<file path="config.mk">
export PLATFORM = asap7
export DESIGN_NAME = lcd_rx_bus_flat
export DESIGN_NICKNAME = d
export VERILOG_FILES = /design/src/rtl/lcd_rx_bus_if.sv /design/src/rtl/lcd_rx_bus.sv /design/src/flat_wrapper.sv
export SDC_FILE = /design/constraint.sdc
export NUM_CORES = 1
export LEC_CHECK = 0
export BUFFER_PORTS_ARGS = -buffer_cell BUFx2_ASAP7_75t_R
export CAP_MARGIN = 20
export CORE_AREA = 0.8 0.8 12.8 13
export CORNER = WC
export CTS_CLUSTER_DIAMETER = 50
export DETAILED_ROUTE_END_ITERATION = 7
export DIE_AREA = 0 0 13.6 13.8
export PLACE_DENSITY = 0.69
export SLEW_MARGIN = 40
export SYNTH_ARGS = -nofsm -noshare
export SYNTH_HDL_FRONTEND = slang
export SYNTH_SLANG_ARGS = --single-unit
</file>
<file path="constraint.sdc">
# times in ps, capacitances in fF
create_clock -name i_clk -period 1000 [get_ports i_clk]
set_clock_uncertainty 20 [all_clocks]
set_input_delay 50 -clock i_clk [delete_from_list [all_inputs] [get_ports i_clk]]
set_output_delay 50 -clock i_clk [all_outputs]
set_load 1 [all_outputs]
</file>
<file path="src/rtl/lcd_rx_bus_if.sv">
// LCD 8080-style write bus plus decoded outputs.
// Pin side is asynchronous; decoded side is in the receiver clock domain.
interface lcd_rx_bus_if #(
  parameter int BUS_WIDTH = 16,
  parameter int PIDX_W    = 4
);
  logic                 i_lcd_wr_async;
  logic                 i_lcd_rs_async;
  logic                 i_lcd_cs_n_async;
  logic                 i_lcd_rst_n_async;
  logic [BUS_WIDTH-1:0] i_lcd_data_async;
  logic [7:0]           o_command;
  logic                 o_command_latch;
  logic [7:0]           o_param;
  logic [PIDX_W-1:0]    o_param_idx;
  logic                 o_param_latch;
  logic [15:0]          o_rgb565;
  logic                 o_rgb565_latch;
  logic                 o_frame_start;

  modport slave (
    input  i_lcd_wr_async, i_lcd_rs_async, i_lcd_cs_n_async,
    input  i_lcd_rst_n_async, i_lcd_data_async,
    output o_command, o_command_latch, o_param, o_param_idx,
    output o_param_latch, o_rgb565, o_rgb565_latch, o_frame_start
  );

  modport master (
    output i_lcd_wr_async, i_lcd_rs_async, i_lcd_cs_n_async,
    output i_lcd_rst_n_async, i_lcd_data_async,
    input  o_command, o_command_latch, o_param, o_param_idx,
    input  o_param_latch, o_rgb565, o_rgb565_latch, o_frame_start
  );
endinterface

</file>
<file path="src/rtl/lcd_rx_bus.sv">
// LCD write-bus receiver: synchronises pins, detects WR rising edges,
// decodes commands, indexed parameters and RGB565 pixels (8/16-bit bus).
module lcd_rx_bus #(
  parameter int         BUS_WIDTH   = 16,
  parameter int         SYNC_STAGES = 2,
  parameter logic [7:0] CMD_RAMWR   = 8'h2C,
  parameter logic [7:0] CMD_RAMWRC  = 8'h3C,
  parameter int         PIDX_W      = 4
) (
  input  logic i_clk,
  input  logic i_rst,
  lcd_rx_bus_if.slave bus
);

  typedef enum logic [1:0] {IDLE, PARAM, PIXEL} state_t;

  logic [SYNC_STAGES-1:0] wr_sh, rs_sh, cs_sh, lr_sh;
  logic [BUS_WIDTH-1:0]   d_sh [SYNC_STAGES];
  logic wr_s, rs_s, cs_s, lr_s, wr_prev, cs_prev;
  logic ev_q, ev_rs;
  logic [BUS_WIDTH-1:0] ev_data;
  logic [15:0] ev_d16;

  assign wr_s   = wr_sh[SYNC_STAGES-1];
  assign rs_s   = rs_sh[SYNC_STAGES-1];
  assign cs_s   = cs_sh[SYNC_STAGES-1];
  assign lr_s   = lr_sh[SYNC_STAGES-1];
  assign ev_d16 = 16'(ev_data);

  // Control lines idle high so reset looks like a deselected, idle bus.
  always_ff @(posedge i_clk or posedge i_rst) begin
    if (i_rst) begin
      wr_sh   <= '1;
      rs_sh   <= '1;
      cs_sh   <= '1;
      lr_sh   <= '1;
      for (int i = 0; i < SYNC_STAGES; i++) d_sh[i] <= '0;
      wr_prev <= 1'b1;
      cs_prev <= 1'b1;
      ev_q    <= 1'b0;
      ev_rs   <= 1'b0;
      ev_data <= '0;
    end else begin
      wr_sh   <= {wr_sh[SYNC_STAGES-2:0], bus.i_lcd_wr_async};
      rs_sh   <= {rs_sh[SYNC_STAGES-2:0], bus.i_lcd_rs_async};
      cs_sh   <= {cs_sh[SYNC_STAGES-2:0], bus.i_lcd_cs_n_async};
      lr_sh   <= {lr_sh[SYNC_STAGES-2:0], bus.i_lcd_rst_n_async};
      d_sh[0] <= bus.i_lcd_data_async;
      for (int i = 1; i < SYNC_STAGES; i++) d_sh[i] <= d_sh[i-1];
      wr_prev <= wr_s;
      cs_prev <= cs_s;
      ev_q    <= wr_s & ~wr_prev & ~cs_s & lr_s;
      ev_rs   <= rs_s;
      ev_data <= d_sh[SYNC_STAGES-1];
    end
  end

  state_t            state, state_n;
  logic              phase, phase_n, pend, pend_n;
  logic [7:0]        hi, hi_n;
  logic [PIDX_W-1:0] pidx, pidx_n;
  logic [7:0]        cmd_q, cmd_n, par_q, par_n;
  logic [PIDX_W-1:0] pout_q, pout_n;
  logic [15:0]       rgb_q, rgb_n;
  logic              cl_q, cl_n, pl_q, pl_n, xl_q, xl_n, fs_q, fs_n;

  always_ff @(posedge i_clk or posedge i_rst) begin
    if (i_rst) begin
      state  <= IDLE;
      phase  <= 1'b0;
      pend   <= 1'b0;
      hi     <= '0;
      pidx   <= '0;
      cmd_q  <= '0;
      par_q  <= '0;
      pout_q <= '0;
      rgb_q  <= '0;
      cl_q   <= 1'b0;
      pl_q   <= 1'b0;
      xl_q   <= 1'b0;
      fs_q   <= 1'b0;
    end else begin
      state  <= state_n;
      phase  <= phase_n;
      pend   <= pend_n;
      hi     <= hi_n;
      pidx   <= pidx_n;
      cmd_q  <= cmd_n;
      par_q  <= par_n;
      pout_q <= pout_n;
      rgb_q  <= rgb_n;
      cl_q   <= cl_n;
      pl_q   <= pl_n;
      xl_q   <= xl_n;
      fs_q   <= fs_n;
    end
  end

  always_comb begin
    state_n = state;
    phase_n = phase;
    pend_n  = pend;
    hi_n    = hi;
    pidx_n  = pidx;
    cmd_n   = cmd_q;
    par_n   = par_q;
    pout_n  = pout_q;
    rgb_n   = rgb_q;
    cl_n    = 1'b0;
    pl_n    = 1'b0;
    xl_n    = 1'b0;
    fs_n    = 1'b0;
    if (!lr_s) begin
      state_n = IDLE;
      phase_n = 1'b0;
      pidx_n  = '0;
      pend_n  = 1'b0;
    end else begin
      if (cs_s && !cs_prev) phase_n = 1'b0;
      if (ev_q && !ev_rs) begin
        cmd_n   = ev_d16[7:0];
        cl_n    = 1'b1;
        pidx_n  = '0;
        phase_n = 1'b0;
        if (ev_d16[7:0] == CMD_RAMWR) begin
          state_n = PIXEL;
          pend_n  = 1'b1;
        end else if (ev_d16[7:0] == CMD_RAMWRC) begin
          state_n = PIXEL;
          pend_n  = 1'b0;
        end else begin
          state_n = PARAM;
        end
      end else if (ev_q) begin
        unique case (state)
          PARAM: begin
            par_n  = ev_d16[7:0];
            pout_n = pidx;
            pl_n   = 1'b1;
            if (pidx != '1) pidx_n = pidx + 1'b1;
          end
          PIXEL: begin
            if (BUS_WIDTH == 16) begin
              rgb_n = ev_d16;
              xl_n  = 1'b1;
            end else if (!phase) begin
              hi_n    = ev_d16[7:0];
              phase_n = 1'b1;
            end else begin
              rgb_n   = {hi, ev_d16[7:0]};
              xl_n    = 1'b1;
              phase_n = 1'b0;
            end
            if (xl_n && pend) begin
              fs_n   = 1'b1;
              pend_n = 1'b0;
            end
          end
          default: ;
        endcase
      end
    end
  end

  assign bus.o_command       = cmd_q;
  assign bus.o_command_latch = cl_q;
  assign bus.o_param         = par_q;
  assign bus.o_param_idx     = pout_q;
  assign bus.o_param_latch   = pl_q;
  assign bus.o_rgb565        = rgb_q;
  assign bus.o_rgb565_latch  = xl_q;
  assign bus.o_frame_start   = fs_q;

endmodule

</file>
<file path="src/flat_wrapper.sv">
// flat-port wrapper written by rule: the top's interface ports become plain ports
module lcd_rx_bus_flat 
#(
  parameter int         BUS_WIDTH   = 16,
  parameter int         SYNC_STAGES = 2,
  parameter logic [7:0] CMD_RAMWR   = 8'h2C,
  parameter logic [7:0] CMD_RAMWRC  = 8'h3C,
  parameter int         PIDX_W      = 4
)
  (i_clk, i_rst, bus_i_lcd_wr_async, bus_i_lcd_rs_async, bus_i_lcd_cs_n_async, bus_i_lcd_rst_n_async, bus_i_lcd_data_async, bus_o_command, bus_o_command_latch, bus_o_param, bus_o_param_idx, bus_o_param_latch, bus_o_rgb565, bus_o_rgb565_latch, bus_o_frame_start);
  lcd_rx_bus_if #(.BUS_WIDTH(BUS_WIDTH), .PIDX_W(PIDX_W)) bus_i ();
  input  logic i_clk;
  input  logic i_rst;
  input wire logic [$bits(bus_i.i_lcd_wr_async)-1:0] bus_i_lcd_wr_async;
  input wire logic [$bits(bus_i.i_lcd_rs_async)-1:0] bus_i_lcd_rs_async;
  input wire logic [$bits(bus_i.i_lcd_cs_n_async)-1:0] bus_i_lcd_cs_n_async;
  input wire logic [$bits(bus_i.i_lcd_rst_n_async)-1:0] bus_i_lcd_rst_n_async;
  input wire logic [$bits(bus_i.i_lcd_data_async)-1:0] bus_i_lcd_data_async;
  output wire logic [$bits(bus_i.o_command)-1:0] bus_o_command;
  output wire logic [$bits(bus_i.o_command_latch)-1:0] bus_o_command_latch;
  output wire logic [$bits(bus_i.o_param)-1:0] bus_o_param;
  output wire logic [$bits(bus_i.o_param_idx)-1:0] bus_o_param_idx;
  output wire logic [$bits(bus_i.o_param_latch)-1:0] bus_o_param_latch;
  output wire logic [$bits(bus_i.o_rgb565)-1:0] bus_o_rgb565;
  output wire logic [$bits(bus_i.o_rgb565_latch)-1:0] bus_o_rgb565_latch;
  output wire logic [$bits(bus_i.o_frame_start)-1:0] bus_o_frame_start;
  assign bus_i.i_lcd_wr_async = bus_i_lcd_wr_async;
  assign bus_i.i_lcd_rs_async = bus_i_lcd_rs_async;
  assign bus_i.i_lcd_cs_n_async = bus_i_lcd_cs_n_async;
  assign bus_i.i_lcd_rst_n_async = bus_i_lcd_rst_n_async;
  assign bus_i.i_lcd_data_async = bus_i_lcd_data_async;
  assign bus_o_command = bus_i.o_command;
  assign bus_o_command_latch = bus_i.o_command_latch;
  assign bus_o_param = bus_i.o_param;
  assign bus_o_param_idx = bus_i.o_param_idx;
  assign bus_o_param_latch = bus_i.o_param_latch;
  assign bus_o_rgb565 = bus_i.o_rgb565;
  assign bus_o_rgb565_latch = bus_i.o_rgb565_latch;
  assign bus_o_frame_start = bus_i.o_frame_start;
  lcd_rx_bus #(.BUS_WIDTH(BUS_WIDTH), .SYNC_STAGES(SYNC_STAGES), .CMD_RAMWR(CMD_RAMWR), .CMD_RAMWRC(CMD_RAMWRC), .PIDX_W(PIDX_W)) u_core (.i_clk(i_clk), .i_rst(i_rst), .bus(bus_i));
endmodule
</file>
==> results.md, run 1 <==
* Antenna fix cells at 0
* Wire length per cell at 1.31 um
* Hold_ws at 7.58 ps
* Share of post-route cells with drive strength above 1 at 35.3%
* Non-Filler Instances at 643
* Setup Crit Path Kind: flop to flop
* DR WL M3 at 451 um
* Synthesized cell area at 56.5 um2
* Crit-path slowest cell: DFFASRHQNx1
* Final wirelength at 845 um
* Root Buffer: BUFx4
* Clock sinks at 106
* Hpwl dp at 599 um
* Dpl cells at 566
* Starting Density at 38.8%
* Final TNS setup at 0 ps
* CP Data Arrival Time at 476 ps
* Die Ht at 13.8 um
* Commonest non-fill, non-tap cell in the layout: BUFx2
* Peak supply drop at 0.596 mV
* Combinational share of power at 13.0%
* Placer Congestion at 0.547
* Clk pin slew, worst setup/hold paths at 41 ps
* Area Overhead vs Synth at 30.6%
* Fin crit period at 430 ps
* M2 WL at 290 um
* Slew Viols, Final at 0
* FF+latch count, synth at 106
* TritonCTS buffer count at 9
* HP Class: input port to flop
* Sequential Area at 40.2 um2
* Die area at 188 um2
* Final ANT Viol Nets at 0
* Cells along the critical path: NOR3x1 -> AND3x1 -> BUFx2 -> NAND2x1 -> OA21x2
* Vias per cell at 5.09
* Tot GR Track Use at 6.07%
* Synth Area per Inst at 0.179 um2
* Latest clock arrival within the worst-skew pair at 94 ps
* CP max FO at 25
* Final setup violation count at 0
* Largest stage delay, worst path at 138 ps
* Multi-input logic area at 10.9 um2
* Number of global-route vias before repair at 3,250
* Outcome: completed
* Post-synthesis sequential area ratio at 71.1%
* Rows at 45
* Vias after detailed routing at 3,270
* Sw Share at 27.9%
* CTS tree: done
* # Post-CTS Setup Buffers at 0
* Nets@finish at 572
* Syn Inst Count at 315
* Power Total at 146 uW
* M4 WL post-DR at 67 um
* Sw Pwr at 40.7 uW
* # fillers at 762
* Int Pwr at 104 uW
* Rel. slew slack at 51.2%
* Type of origin of the critical path: flop
* Setup crit end kind: flop
* Iteration-0 DRC Markers at 126
* Req. time, crit path at 1047 ps
* Leak at 662 nW
* H-tree depth at 3
* RSZ-0062 raised after global routing: no
* Flop pwr share at 53.7%
* Tcrit/Tclk final at 43.0%
* Synth Warn # at 1
* # DRC at 0
* Power Density at 1980 nW/um2
* Most frequent cells in the layout: 126 x BUFx2, 106 x DFFASRHQNx1, 106 x TIEHIx1
* Achievable frequency at 2330 MHz
* Clock power frac at 33.3%
* CTS resizes at 0
* Hold Fails Final Rpt at 0
* Max-cap violations at 0
* Largest net degree at the start of global routing at 37
* Clock Path Buffers at 2
* Top layer in use: M5
* # IOs at 62
* Die width at 13.6 um
* Final Util at 50.6%
* Detailed Routing Iterations Pass 1 at 4
* Core area at 146 um2
* Global route overflow at 0
* First-pass GRT wire length at 1.43 mm
* Synth cell types at 29
* I/O Buffers at 61
* Worst slew pin tran at 156 ps
[power groups by stage]
stage	registers, mW	logic (mW)	clock network [mW]
final	0.0782	0.0190	0.0485
after global placement	0.0804	0.0149	0
after detailed placement	0.0804	0.0158	0
after global routing	0.0786	0.0204	0.0524
after CTS	0.0783	0.0191	0.0497
after floorplan	0.0802	0.0104	0
[critical path: cells and delay by family (launching register included)]
kind | cells | cell delay, ps
buffers and inverters | 1 | 75
flip-flops | 1 | 138
AO/OA/AOI/OAI | 1 | 37
AND/OR/NAND/NOR | 3 | 127
[synth_stat cells, drive strengths merged]
master | instances | area [um2]
OR5 | 1 | 0.131
OAI22 | 1 | 0.146
AO22 | 2 | 0.262
BUF | 9 | 1.36
OA211 | 1 | 0.117
DFFASRHQN | 106 | 40.2
NAND3 | 2 | 0.321
OR2 | 1 | 0.0875
NAND2 | 38 | 3.32
NOR3 | 1 | 0.160
AND3 | 6 | 0.525
AND2 | 4 | 0.350
OA21 | 39 | 3.98
OA222 | 1 | 0.175
AND4 | 2 | 0.204
INV | 89 | 3.98
TIEHI | 1 | 0.0437
AO221 | 1 | 0.160
NOR2 | 2 | 0.175
OR3 | 4 | 0.365
OR4 | 3 | 0.321
AND5 | 1 | 0.117
[through the flow]
stage / cell area [um2] / setup WS (ps)
2_1_floorplan: 61.1 / 262
3_3_place_gp: 67.0 / 591
3_5_place_dp: 67.7 / 581
4_1_cts: 73.8 / 572
5_1_grt: 73.8 / 558
6_report: 73.8 / 570
[state kept, by name (all words and copies together), names as in the netlist, 2 cells and up]
signal	cells
u_core.bus.o_command	8
u_core.cs_sh	2
u_core.d_sh	32
u_core.lr_sh	2
u_core.ev_d16	16
u_core.bus.o_rgb565	16
u_core.state	2
u_core.rs_sh	2
u_core.bus.o_param	8
u_core.pidx	4
u_core.bus.o_param_idx	4
u_core.wr_sh	2
[cell families after synthesis]
family                 after synthesis  share of synthesized area [%]
AOI/OAI and AO/OA                   45                           8.57
buffers and inverters               98                           9.45
DFF                                106                           71.1
other                                1                         0.0774
and+or+nand+nor                     65                           10.8
[path summary, 6_finish.rpt]
| check | start | to | slack [ps] | depth (start not counted) |
|---|---|---|---|---|
| max in group asynchronous | i_rst | u_core.bus.o_param_latch$_DFF_PP0_ | 807 | 6 |
| min | bus_i_lcd_rs_async | u_core.rs_sh[0]$_DFF_PP1_ | 8 | 4 |
| min in group asynchronous | i_rst | u_core.d_sh[1]$_DFF_PP0_ | 20 | 5 |
| min reg2reg | u_core.d_sh[31]$_DFF_PP0_ | u_core.d_sh[15]$_DFF_PP0_ | 41 | 1 |
| max reg2reg | u_core.ev_q$_DFF_PP0_ | u_core.bus.o_param[0]$_DFFE_PP0P_ | 570 | 5 |
| max | u_core.ev_q$_DFF_PP0_ | u_core.bus.o_param[0]$_DFFE_PP0P_ | 570 | 5 |
[layout make-up]
cell class                      count  share of cell area, %
Inverter                           89                   5.48
Multi-Input combinational cell    110                   14.8
Timing Repair Buffer              128                   13.3
Tie cell                          106                   6.29
Clock buffer                       12                   1.86
Clock inverter                      2                  0.198
Sequential cell                   106                   54.5
Tap cell                           90                   3.56
[routing by layer]
layer  up-vias  track usage [%]
M4          45             1.80
M3         150             12.9
M7           -                0
M2        1781             12.1
M5           0             2.99
M1        1294                -
M6           0                0
[timing repair]
action	4_1_cts	5_1_grt
endpoints found under the hold margin	90	0
hold buffers	63	0
endpoints found under the setup margin	0	0
Power figures use the tool's default switching activity.
==> run 2: changes to the inputs <==
- clock period: 1000 -> 422 ps (I/O delays scaled with it)
==> run 2 against run 1 <==
  * Die area unchanged
  * Final cell count rose by 6.2%
  * Count of clock-buffer cells in the layout fell by 1
  * Critical path type unchanged
  * Highest routed layer unchanged
  * Utilization grew 1.7 points
  * Final area rose by 3.4%
  * Maximum frequency grew 6.2%
==> results.md, run 2 (same netlist as run 1, synthesis figures left out) <==
* Outcome: completed
* R2R setup slack at 17 ps (-553 ps)
* Share of post-route cells with drive strength above 1 at 39.6% (+4.4 points)
* Core area at 146 um2 (unchanged)
* H-tree depth at 3 (unchanged)
* Die Ht at 13.8 um (unchanged)
* Clock Path Buffers at 2 (unchanged)
* M2 WL at 310 um (+6.9%)
* Number of flip-flops in the largest register at 32 (unchanged)
* Placer Congestion at 0.538 (-1.7%)
* Hpwl dp at 593 um (-1.1%)
* Min-Delay Endpoint: u_core.d_sh[25]$_DFF_PP0_
* Dpl cells at 568 (+0.35%)
* Final wirelength at 896 um (+6.0%)
* Wire length per cell at 1.31 um (-0.17%)
* Fin crit period at 405 ps (-25.0 ps)
* Worst hold stages at 5 (+1)
* Reg2reg start: u_core.lr_sh[1]$_DFF_PP1_
* Achievable frequency at 2470 MHz (+6.2%)
* Setup Crit Path Kind: flop to flop
* Detailed Routing Iterations Pass 1 at 2 (-2)
* Slew Viols, Final at 0 (unchanged)
* Req. time, crit path at 471 ps (-576 ps)
* Rows at 45 (unchanged)
* Most flops, register: u_core.d_sh
* Most frequent cells in the layout: 164 x BUFx2, 106 x DFFASRHQNx1, 106 x TIEHIx1
* Tot GR Track Use at 6.36% (+0.29 points)
* Final setup violation count at 0 (unchanged)
* Worst slew pin tran at 147 ps (-9.08 ps)
* Max-cap violations at 0 (unchanged)
* Global route overflow at 0 (unchanged)
* Final TNS setup at 0 ps (unchanged)
* Nets@finish at 610 (+6.6%)
* Commonest non-fill, non-tap cell in the layout: BUFx2
* Vias per cell at 5.10 (+0.36%)
* Final Util at 52.4% (+1.7 points)
* Setup crit end kind: flop
* Root Buffer: BUFx4
* Final ANT Viol Nets at 0 (unchanged)
* Antenna fix cells at 0 (unchanged)
* Starting Density at 38.8% (unchanged)
* # fillers at 744 (-2.4%)
* RSZ-0062 raised after global routing: no
* I/O Buffers at 61 (unchanged)
* # IOs at 62 (unchanged)
* Worst r2r path cells at 4 (-1)
* Peak supply drop at 1.40 mV (+130%)
* Placement Cell Area at 67.4 um2 (-0.37%)
* CP Data Arrival Time at 453 ps (-23 ps)
* Power Total at 352 uW (+140%)
* TritonCTS buffer count at 9 (unchanged)
* Type of origin of the critical path: flop
* Fin area at 76.3 um2 (+3.4%)
* Area Overhead vs Synth at 35.0%
* Non-Filler Instances at 683 (+6.2%)
* Rel. slew slack at 54.1% (+2.8 points)
* Die width at 13.6 um (unchanged)
* CP max FO at 33 (+32%)
* Vias after detailed routing at 3,486 (+6.6%)
* DR WL M3 at 479 um (+6.2%)
* CTS tree: done
* Largest net degree at the start of global routing at 35 (-5.4%)
* Iteration-0 DRC Markers at 93 (-26%)
* HP Class: input port to flop
* Hold Fails Final Rpt at 0 (unchanged)
* M4 WL post-DR at 72 um (+7.5%)
* Clock sinks at 106 (unchanged)
* Number of global-route vias before repair at 3,568 (+9.8%)
* Leak at 693 nW (+4.6%)
* Tcrit/Tclk final at 95.9% (+53 points)
* Clk pin slew, worst setup/hold paths at 46 ps (+5 ps)
* Reg2Reg Capture Point: u_core.bus.o_rgb565[1]$_DFFE_PP0P_
* Latest clock arrival within the worst-skew pair at 96 ps (+2 ps)
* Power Density at 4620 nW/um2 (+130%)
* Die area at 188 um2 (unchanged)
* First-pass GRT wire length at 1.51 mm (+5.5%)
* Hold_sp: bus_i_lcd_data_async[9]
* # DRC at 0 (unchanged)
## run 2: metrics by stage
| stage | hold WS [ps] | setup WS [ps] |
|---|---|---|
| final | 5.17 | 17.2 |
| after global routing | 0.193 | 12.4 |
| after CTS | 1.30 | 25.6 |
| after detailed placement | 8.00 | 32.6 |
| after global placement | 7.83 | 37.9 |
| after floorplan | -17.8 | 45.9 |
## run 2: critical path, stage by stage, from the launching register on
cell and delay [ps]:
DFFASRHQNx1 128, OR3x1 57, OR3x2 69, INVx6 41, OA21x2 48
## run 2: how the worst max path moves through the flow
stage                               from                                   to  slack [ps]  cells past startpoint
6_report       u_core.lr_sh[1]$_DFF_PP1_   u_core.bus.o_rgb565[1]$_DFFE_PP0P_          17                      4
5_1_grt        u_core.lr_sh[1]$_DFF_PP1_  u_core.bus.o_rgb565[14]$_DFFE_PP0P_          12                      4
4_1_cts        u_core.lr_sh[1]$_DFF_PP1_   u_core.bus.o_rgb565[7]$_DFFE_PP0P_          26                      4
3_5_place_dp   u_core.lr_sh[1]$_DFF_PP1_  u_core.bus.o_rgb565[14]$_DFFE_PP0P_          33                      4
3_3_place_gp   u_core.lr_sh[1]$_DFF_PP1_  u_core.bus.o_rgb565[12]$_DFFE_PP0P_          38                      4
2_1_floorplan                      i_rst            u_core.cs_sh[0]$_DFF_PP1_          46                      1
## run 2: per-layer routing
metal  GRT usage (%)  part of all wire (%)
M7                 0                     0
M5              2.82                   3.7
M4              1.71                   8.0
M3              14.2                    53
M2              12.3                    35
M6                 0                     0
## run 2: cell type report
type | instances | area, um2 | share of cell area [%]
Sequential cell | 106 | 40.2 | 52.7
Timing Repair Buffer | 166 | 12.2 | 16.0
Multi-Input combinational cell | 110 | 10.9 | 14.3
Tie cell | 106 | 4.64 | 6.08
Inverter | 89 | 4.04 | 5.30
Tap cell | 90 | 2.62 | 3.44
Clock buffer | 11 | 1.17 | 1.53
Clock inverter | 5 | 0.467 | 0.612
## run 2: timing repair
item,4_1_cts,5_1_grt
hold buffers,98,1
setup buffers,0,0
hold endpoints to repair,84,1
gates resized for setup,0,0
## run 2: report_power, final
part / internal (mW) / leakage, nW / total (mW) / switching, mW
Sequential: 0.178 / 238 / 0.184 / 0.00598
Combinational: 0.0239 / 428 / 0.0487 / 0.0244
Clock: 0.0437 / 26.9 / 0.119 / 0.0755
